**config.mk**
```make
export PLATFORM = asap7
export DESIGN_NAME = jpc_ifetch
export DESIGN_NICKNAME = d
export VERILOG_FILES = /design/src/rtl/jpc_pkg.sv /design/src/rtl/jpc_fetch_fifo.sv /design/src/rtl/jpc_ifetch.sv
export SDC_FILE = /design/constraint.sdc
export NUM_CORES = 1
export LEC_CHECK = 0
export ABC_AREA = 1
export BUFFER_PORTS_ARGS = -buffer_cell BUFx2_ASAP7_75t_R
export CORE_ASPECT_RATIO = 1.5
export CORE_MARGIN = 0.5
export CORE_UTILIZATION = 61
export CORNER = WC
export CTS_BUF_LIST = BUFx8_ASAP7_75t_R
export CTS_CLUSTER_DIAMETER = 10
export DETAILED_ROUTE_END_ITERATION = 10
export PLACE_DENSITY = 0.89
export RECOVER_POWER = 100
export SLEW_MARGIN = 20
export SYNTH_ARGS = -nofsm -noshare
export SYNTH_HDL_FRONTEND = slang
export SYNTH_SLANG_ARGS = --single-unit
export TNS_END_PERCENT = 100
```
**constraint.sdc**
```tcl
# times in ps, capacitances in fF
create_clock -name clk -period 1131 [get_ports clk]
set_input_delay 56.55 -clock clk [delete_from_list [all_inputs] [get_ports clk]]
set_output_delay 56.55 -clock clk [all_outputs]
set_load 1 [all_outputs]
```
**src/rtl/jpc_pkg.sv**
```systemverilog
// Shared types and constants for the JPC instruction fetch stage.
`ifndef JPC_ADDRESS_WIDTH
`define JPC_ADDRESS_WIDTH 32
`endif

package jpc_pkg;

  localparam int JPC_ADDR_W = `JPC_ADDRESS_WIDTH;
  localparam int JPC_DATA_W = 32;

  // Byte distance between consecutive sequential fetches.
  localparam int PC_INC = 4;

  // Fetch sequencer states.
  typedef enum logic [2:0] {
    IDLE,
    REQ,
    WAIT,
    DRAIN,
    HALT
  } fetch_state_e;

  // One buffered fetch result as seen by decode.
  typedef struct packed {
    logic [JPC_DATA_W-1:0] instr;
    logic [JPC_ADDR_W-1:0] pc;
    logic                  err;
  } fetch_entry_t;

endpackage

```
**src/rtl/jpc_fetch_fifo.sv**
```systemverilog
// Small synchronous FIFO between fetch and decode. Supports a flush that
// empties it in one cycle, and a push together with a pop even when full.
module jpc_fetch_fifo #(
  parameter int WIDTH = 8,
  parameter int DEPTH = 2
) (
  input  logic                     clk,
  input  logic                     rst,
  input  logic                     flush_i,
  input  logic                     push_i,
  input  logic [WIDTH-1:0]         push_data_i,
  input  logic                     pop_i,
  output logic                     valid_o,
  output logic [WIDTH-1:0]         head_o,
  output logic [$clog2(DEPTH):0]   count_o
);

  localparam int PTR_W = (DEPTH > 1) ? $clog2(DEPTH) : 1;
  localparam int CNT_W = $clog2(DEPTH) + 1;

  logic [WIDTH-1:0] mem_q [DEPTH];
  logic [PTR_W-1:0] rd_ptr_q;
  logic [PTR_W-1:0] wr_ptr_q;
  logic [CNT_W-1:0] count_q;
  logic             do_pop;
  logic             do_push;

  assign do_pop  = pop_i && (count_q != '0);
  assign do_push = push_i && ((count_q != CNT_W'(DEPTH)) || do_pop);

  // Pointer and occupancy bookkeeping; flush discards everything, including a same-cycle push.
  always_ff @(posedge clk or posedge rst) begin
    if (rst) begin
      rd_ptr_q <= '0;
      wr_ptr_q <= '0;
      count_q  <= '0;
    end else if (flush_i) begin
      rd_ptr_q <= '0;
      wr_ptr_q <= '0;
      count_q  <= '0;
    end else begin
      if (do_push) begin
        wr_ptr_q <= wr_ptr_q + PTR_W'(1);
      end
      if (do_pop) begin
        rd_ptr_q <= rd_ptr_q + PTR_W'(1);
      end
      count_q <= count_q + CNT_W'(do_push) - CNT_W'(do_pop);
    end
  end

  // Entry storage; contents need no reset because occupancy gates visibility.
  always_ff @(posedge clk) begin
    if (do_push && !flush_i) begin
      mem_q[wr_ptr_q] <= push_data_i;
    end
  end

  assign valid_o = (count_q != '0);
  assign head_o  = mem_q[rd_ptr_q];
  assign count_o = count_q;

endmodule

```
**src/rtl/jpc_ifetch.sv**
```systemverilog
// Instruction fetch stage: sequences single-outstanding imem fetches from the
// PC register, buffers results toward decode, and steers the PC register.
`ifndef JPC_ADDRESS_WIDTH
`define JPC_ADDRESS_WIDTH 32
`endif

module jpc_ifetch #(
  parameter int ADDR_WIDTH = `JPC_ADDRESS_WIDTH,
  parameter int DATA_WIDTH = 32,
  parameter int BUF_DEPTH  = 2,
  parameter int PC_INC     = jpc_pkg::PC_INC
) (
  input  logic                  clk,
  input  logic                  rst,
  input  logic [ADDR_WIDTH-1:0] pc_I,
  output logic [ADDR_WIDTH-1:0] next_pc_O,
  output logic                  pc_en_O,
  input  logic                  redirect_I,
  input  logic [ADDR_WIDTH-1:0] redirect_pc_I,
  output logic                  imem_req_valid_O,
  input  logic                  imem_req_ready_I,
  output logic [ADDR_WIDTH-1:0] imem_req_addr_O,
  input  logic                  imem_rsp_valid_I,
  input  logic [DATA_WIDTH-1:0] imem_rsp_data_I,
  input  logic                  imem_rsp_err_I,
  output logic                  if_valid_O,
  input  logic                  if_ready_I,
  output logic [DATA_WIDTH-1:0] if_instr_O,
  output logic [ADDR_WIDTH-1:0] if_pc_O,
  output logic                  if_err_O
);

  import jpc_pkg::*;

  localparam int ENTRY_W = DATA_WIDTH + ADDR_WIDTH + 1;
  localparam int CNT_W   = $clog2(BUF_DEPTH) + 1;

  fetch_state_e          state_q;
  fetch_state_e          state_d;
  logic [ADDR_WIDTH-1:0] req_addr_q;
  logic [ADDR_WIDTH-1:0] req_addr_d;
  logic                  kill_q;
  logic                  kill_d;

  logic                  push;
  logic [ENTRY_W-1:0]    push_data;
  logic [ENTRY_W-1:0]    head;
  logic                  fifo_valid;
  logic [CNT_W-1:0]      count;
  logic                  pop;
  logic [CNT_W-1:0]      count_after_pop;
  logic                  space_now;
  logic                  space_after_push;
  logic                  misaligned;
  logic [ADDR_WIDTH-1:0] seq_pc;

  assign pop              = fifo_valid && if_ready_I;
  assign count_after_pop  = count - CNT_W'(pop);
  assign space_now        = count_after_pop < CNT_W'(BUF_DEPTH);
  assign space_after_push = (count_after_pop + CNT_W'(1)) < CNT_W'(BUF_DEPTH);
  assign misaligned       = (req_addr_q[1:0] != 2'b00);
  assign seq_pc           = req_addr_q + ADDR_WIDTH'(PC_INC);

  // Sequencer state, latched fetch address and the "drain the pending request" flag.
  always_ff @(posedge clk or posedge rst) begin
    if (rst) begin
      state_q    <= IDLE;
      req_addr_q <= '0;
      kill_q     <= 1'b0;
    end else begin
      state_q    <= state_d;
      req_addr_q <= req_addr_d;
      kill_q     <= kill_d;
    end
  end

  // Next-state, imem handshake, FIFO push and PC steering; redirect overrides the normal flow.
  always_comb begin
    state_d          = state_q;
    req_addr_d       = req_addr_q;
    kill_d           = kill_q;
    pc_en_O          = 1'b0;
    next_pc_O        = '0;
    imem_req_valid_O = 1'b0;
    push             = 1'b0;
    push_data        = '0;

    case (state_q)
      IDLE: begin
        if (space_now) begin
          state_d    = REQ;
          req_addr_d = pc_I;
        end
      end
      REQ: begin
        if (misaligned) begin
          push      = 1'b1;
          push_data = {1'b1, req_addr_q, {DATA_WIDTH{1'b0}}};
          state_d   = HALT;
        end else begin
          imem_req_valid_O = 1'b1;
          if (imem_req_ready_I) begin
            if (kill_q) begin
              kill_d  = 1'b0;
              state_d = DRAIN;
            end else begin
              pc_en_O   = 1'b1;
              next_pc_O = seq_pc;
              state_d   = WAIT;
            end
          end
        end
      end
      WAIT: begin
        if (imem_rsp_valid_I) begin
          push      = 1'b1;
          push_data = {imem_rsp_err_I, req_addr_q, imem_rsp_data_I};
          if (imem_rsp_err_I) begin
            state_d = HALT;
          end else if (space_after_push) begin
            state_d    = REQ;
            req_addr_d = pc_I;
          end else begin
            state_d = IDLE;
          end
        end
      end
      DRAIN: begin
        if (imem_rsp_valid_I) begin
          state_d    = REQ;
          req_addr_d = pc_I;
        end
      end
      HALT: begin
      end
      default: begin
        state_d = IDLE;
      end
    endcase

    if (redirect_I) begin
      pc_en_O   = 1'b1;
      next_pc_O = redirect_pc_I;
      push      = 1'b0;
      case (state_q)
        REQ: begin
          if (misaligned) begin
            state_d    = REQ;
            req_addr_d = redirect_pc_I;
            kill_d     = 1'b0;
          end else if (imem_req_ready_I) begin
            state_d = DRAIN;
            kill_d  = 1'b0;
          end else begin
            state_d = REQ;
            kill_d  = 1'b1;
          end
        end
        WAIT, DRAIN: begin
          if (imem_rsp_valid_I) begin
            state_d    = REQ;
            req_addr_d = redirect_pc_I;
          end else begin
            state_d = DRAIN;
          end
          kill_d = 1'b0;
        end
        default: begin
          state_d    = REQ;
          req_addr_d = redirect_pc_I;
          kill_d     = 1'b0;
        end
      endcase
    end
  end

  jpc_fetch_fifo #(
    .WIDTH (ENTRY_W),
    .DEPTH (BUF_DEPTH)
  ) u_fifo (
    .clk         (clk),
    .rst         (rst),
    .flush_i     (redirect_I),
    .push_i      (push),
    .push_data_i (push_data),
    .pop_i       (pop),
    .valid_o     (fifo_valid),
    .head_o      (head),
    .count_o     (count)
  );

  assign imem_req_addr_O                  = req_addr_q;
  assign if_valid_O                       = fifo_valid;
  assign {if_err_O, if_pc_O, if_instr_O}  = head;

endmodule

```
Yosys cells after proc, flatten, opt, wreduce, memory -nomap -nowiden
Memories as Yosys holds them, arrays and structs flattened.
Index checks and enable logic that the tools add are counted.

operators by class
  add/sub/neg operators = 7
  order comparisons = 2
  equality and inequality tests = 11
  multiplexer cells = 57
  reductions and logical operators = 16

operator list
  cell                                                                    count
  32-bit two-way mux                                                      13
  65-bit two-way mux                                                      2
  65-bit one-hot mux with 2 select lines                                  1
  32-bit one-hot mux with 3 select lines                                  1
  32-bit one-hot mux with 2 select lines                                  1
  32-bit by 3-bit adder with 32-bit output (second input constant)        1
  1-bit two-way mux                                                       25
  3-bit two-way mux                                                       7
  3-bit one-hot mux with 5 select lines                                   1
  2-bit nonzero test                                                      6
  3-bit inequality test (second input constant)                           3
  2-bit two-way mux                                                       4
  3-bit by 2-bit equality test with 1-bit output (second input constant)  2
  2-bit inequality test (second input constant)                           3
  3-bit one-hot mux with 2 select lines                                   1
  5-bit AND reduction                                                     1
  1-bit logical AND                                                       4
  2-bit less-than comparator (second input constant)                      2
  4-bit inequality test (second input constant)                           1
  2-bit by 1-bit subtractor with 2-bit output                             2
  3-bit by 1-bit equality test with 1-bit output (second input constant)  1
  3-bit equality test (second input constant)                             1
  3-bit zero test                                                         1
  3-bit AND reduction                                                     1
  7 further kinds                                                         8

word-level totals
  register bits after elaboration = 40
  memory bits (writable) = 130
  input bits = 103
  output and inout port bits = 132
  logic and storage cells = 100
  memories kept = 1

memory list
  name          words  bits a word  rd ports  clocked after memory_dff  write ports  RTL line              text
  u_fifo.mem_q  2      65           1         0                         1            jpc_fetch_fifo.sv:21  logic [WIDTH-1:0] mem_q [DEPTH];

Longest topological paths before layout
  word-level depth = 12
  gate-level depth with buffers = 11
  gate-level depth less buffers = 9

Hierarchy
A second synthesis with hierarchy kept.

second synthesis, totals
  cell total of the unflattened synthesis = 1197
  area total of the unflattened synthesis = 149.853 µm²

modules (own cells, without submodules)
  module          instances  cells an instance  area each (µm²)  seq. area each (µm²)
  jpc_fetch_fifo  1          662                85.730           39.424
  jpc_ifetch      1          535                64.123           13.647

Least setup slack after synthesis
No wires, ideal clock.

  path type = register to output
  start point = register req_addr_q[6] (netlist: imem_req_addr_O[6])
  end point = output next_pc_O[22]
  arrival = 416.8 ps
  data required time = 1074.4 ps
  slack = 657.6 ps
  stages on the path, launching flop included = 9
  path buffers = 0
  cell sequence = DFFASRHQNx1 NOR2x1 NAND3x1 NOR3x1 NAND2x1 INVx1 NAND2x1 NAND2x1 AO21x1

on the way
  cells in the longest elaborated chain, start to end = 6

RTL lines
  what                                      RTL line           text
  from (decl)                               jpc_ifetch.sv:40   logic [ADDR_WIDTH-1:0] req_addr_q;
  from (signal assigned)                    jpc_ifetch.sv:72   req_addr_q <= req_addr_d;
  32-bit by 3-bit adder with 32-bit output  jpc_ifetch.sv:62   assign seq_pc = req_addr_q + ADDR_WIDTH'(PC_INC);
  32-bit two-way mux                        jpc_ifetch.sv:103  if (kill_q) begin
  32-bit two-way mux                        jpc_ifetch.sv:102  if (imem_req_ready_I) begin
  32-bit two-way mux                        jpc_ifetch.sv:96   if (misaligned) begin
  32-bit two-way mux                        jpc_ifetch.sv:88   case (state_q)
  32-bit two-way mux                        jpc_ifetch.sv:141  if (redirect_I) begin
  to (decl)                                 jpc_ifetch.sv:16   output logic [ADDR_WIDTH-1:0] next_pc_O,

No other way between the ends.

Worst setup path after layout
  start point = register u_fifo.rd_ptr_q
  end point = output if_pc_O[30]

on the way
  cells in the longest elaborated chain, start to end = 1

RTL lines
  what                    RTL line              text
  from (decl)             jpc_fetch_fifo.sv:22  logic [PTR_W-1:0] rd_ptr_q;
  from (signal assigned)  jpc_fetch_fifo.sv:46  rd_ptr_q <= rd_ptr_q + PTR_W'(1);
  memory read 2 x 65 bit  --
  to (decl)               jpc_ifetch.sv:29      output logic [ADDR_WIDTH-1:0] if_pc_O,

No other way between the ends.

==> metrics.yaml <==
ys_dominant_reg_cell: "DFFHQNx1"
synthMostInstantiatedCell: "NOR2x1"
place_hpwl_um: 2029
core_area_um2: 220.8
clk_path_buf_depth: 2
routed_wl_um: 2909
first_iter_violations: 153
numPortBuffers: 234
yosys-top-cells-area: "DFFHQNx1 28%, AOI21x1 12%, NOR2x1 12%"
cts.clk_slew.worst_paths_ps: 25
p_per_area_nw_per_um2: 4902
grt_use_total_pct: 13.79
die_x_um: 13.26
ys_warn_count: 1
tns_ps: 0
total_power_mw: 0.7905
async_reset_ff_share_pct: 23.53
postSynthAreaPerCell_um2: 0.1282
worstMarginPinSlew_ps: 770.4
worstHoldPathType: "in -> reg"
cts_setup_buffers: 0
violations: "capacitance limit, slew limit"
grt_pass1_vias: 9993
root_buffer: "BUFx8"
cp-end-kind: "primary output"
ir_drop_mv: 1.563
cp_cell_sequence: "INVx1 > BUFx2 > AOI21x1 > BUFx2"
rsz0062_at_grt: "no"
critPathTopFamily: "buffers and inverters"
drt-wirelength-per-cell_um: 1.933
path_max_fanout: 42
dieArea_um2: 257.0
drive_gt1_share_pct: 32.75
fin_nets: 1461
synth_common_cells: "184 x NOR2x1, 150 x AO21x1, 138 x AOI21x1, 130 x DFFHQNx1, 82 x AND2x2"
max_slew_margin_pct: -140.8
yosysSeqAreaShare_pct: 38.61
crit_buf_inv: 3
vias: 10499
cts_buffers: 17
num_io_pins: 235
netlist.area_leader.share_pct: 27.58
leakagePower_nw: 1783
diodes: 0
htreeDepth: 4
drv_slew: 226
cts_sinks: 170
die_h_um: 19.38
fin_skew_ps: 6.771
synthToLayoutAreaGrowth_pct: 17.30
grt_max_degree: 67
grt_overflow: 0
place_congestion: 0.5621
worst_path_most_repeated_cell: "BUFx2"
run_status: "finished, violations left"
ys_seq_elements: 170
cpMaxStageDelayCell: "INVx1"
postSynthCellCount: 1072
cp.arrival_ps: 851
clk_latency_ps: 93
drc: 0
cap_violations: 1
cp-start-kind: "register"
required_ps: 1074
final-hold-violation-count: 0
slowest_delay_ps: 334
final-setup-viol-count: 0
cts_tree: "done"
initial_core_util_pct: 62.26
min_period_ps: 907.1
criticalPathCategory: "reg -> out"
viasPerCell: 6.976
ys_types: 33
antenna_left: 0
synth_largest_area_cell: "DFFHQNx1"
max_clock_freq_ghz: 1.102
rows: 67
grt_pass1_wl_um: 4630
dr.pass1.iters: 4
cts_resized: 0
period_share_pct: 80.20
synth_area_um2: 137.5
-- report_power, final --
| part | switching, mW | internal [mW] | total [mW] |
|---|---|---|---|
| clock network | 0.0528 | 0.0449 | 0.0977 |
| registers | 0.0461 | 0.248 | 0.295 |
| logic | 0.211 | 0.186 | 0.398 |
| total | 0.310 | 0.479 | 0.790 |
-- repair_timing --
action	CTS	global route
hold endpoints to repair	45	0
hold buffers	50	0
setup endpoints to repair	0	0
-- flip-flops by register name (all words and copies together), names as in the netlist --
signal,count
u_fifo.mem_q,130
imem_req_addr_O,32
state_q,3
u_fifo.count_o,2
kill_q,1
u_fifo.rd_ptr_q,1
u_fifo.wr_ptr_q,1
-- routing by layer --
metal / vias to the layer above / GRT usage, % / routed length, um
M7: - / 0 / 0
M6: 0 / 0 / 0
M5: 0 / 4.080 / 108
M4: 145 / 3.953 / 350
M3: 805 / 30.20 / 1543
M2: 5487 / 28.61 / 907
M1: 4062 / - / -
-- stage by stage --
| step | setup WS [ps] | cells | hold WS, ps | area [um2] | utilization, % |
|---|---|---|---|---|---|
| after CTS | 364.9 | 1501 | 3.773 | 162.0 | 73.37 |
| after detailed placement | 382.5 | 1419 | 84.02 | 154.1 | 69.79 |
| after global placement | 387.6 | 1415 | 84.33 | 153.4 | 69.49 |
| after floorplan | 657.6 | 1111 | 63.56 | 139.2 | - |
| after global routing | 179.0 | 1505 | 11.87 | 161.2 | 73.04 |
| final | 223.9 | 1505 | 15.74 | 161.2 | 73.04 |
-- cells by family (layout without fill, tap and decap cells) --
logic type                count (synthesis)  count (layout)  synth area share (%)
AOI/OAI and AO/OA                       351             351                 26.53
buffers and inverters                   139             399                 7.743
and+or+nand+nor                         406             406                 26.51
xor gates and xnor gates                  5               5                0.5834
DFF                                     170             170                 38.61
other                                     1              40               0.03182
-- path summary, 6_finish.rpt --
kind / start / end / slack, ps / cells after the start
worst max-delay path: u_fifo.rd_ptr_q / if_pc_O[30] / 224 / 4
worst min-delay path: if_ready_I / u_fifo.rd_ptr_q / 16 / 3
worst max register to register: state_q[0] / imem_req_addr_O[7] / 273 / 11
worst min register to register: u_fifo.mem_q[0][4] / u_fifo.mem_q[0][4] / 105 / 2
max in group asynchronous: rst / imem_req_addr_O[27] / 909 / 4
min in group asynchronous: rst / imem_req_addr_O[9] / 31 / 3
-- placed cells by master (no fill, tap or decap), drive strengths merged, types with 23 or more instances in the layout --
cell / instances
NOR2: 187
AOI21: 138
AO21: 151
AND2: 83
DFFHQN: 130
BUF: 322
OA21: 23
INV: 77
DFFASRHQN: 40
NAND2: 74
TIEHI: 40
AND3: 47
-- area by class of cell --
class	count	area, um2
multi-input combinational	762	73.28
fill	1170	59.53
sequential	170	53.07
timing repair buffer	305	22.28
tap	134	3.907
clock buffer	17	2.974
inverter	62	2.712
tie	40	1.750
clock inverter	15	1.268
-- tightest hold or removal path: stages --
cell and delay, ps:
BUFx2 27, AOI21x1 16, AO21x1 30
Power figures use the tool's default switching activity.
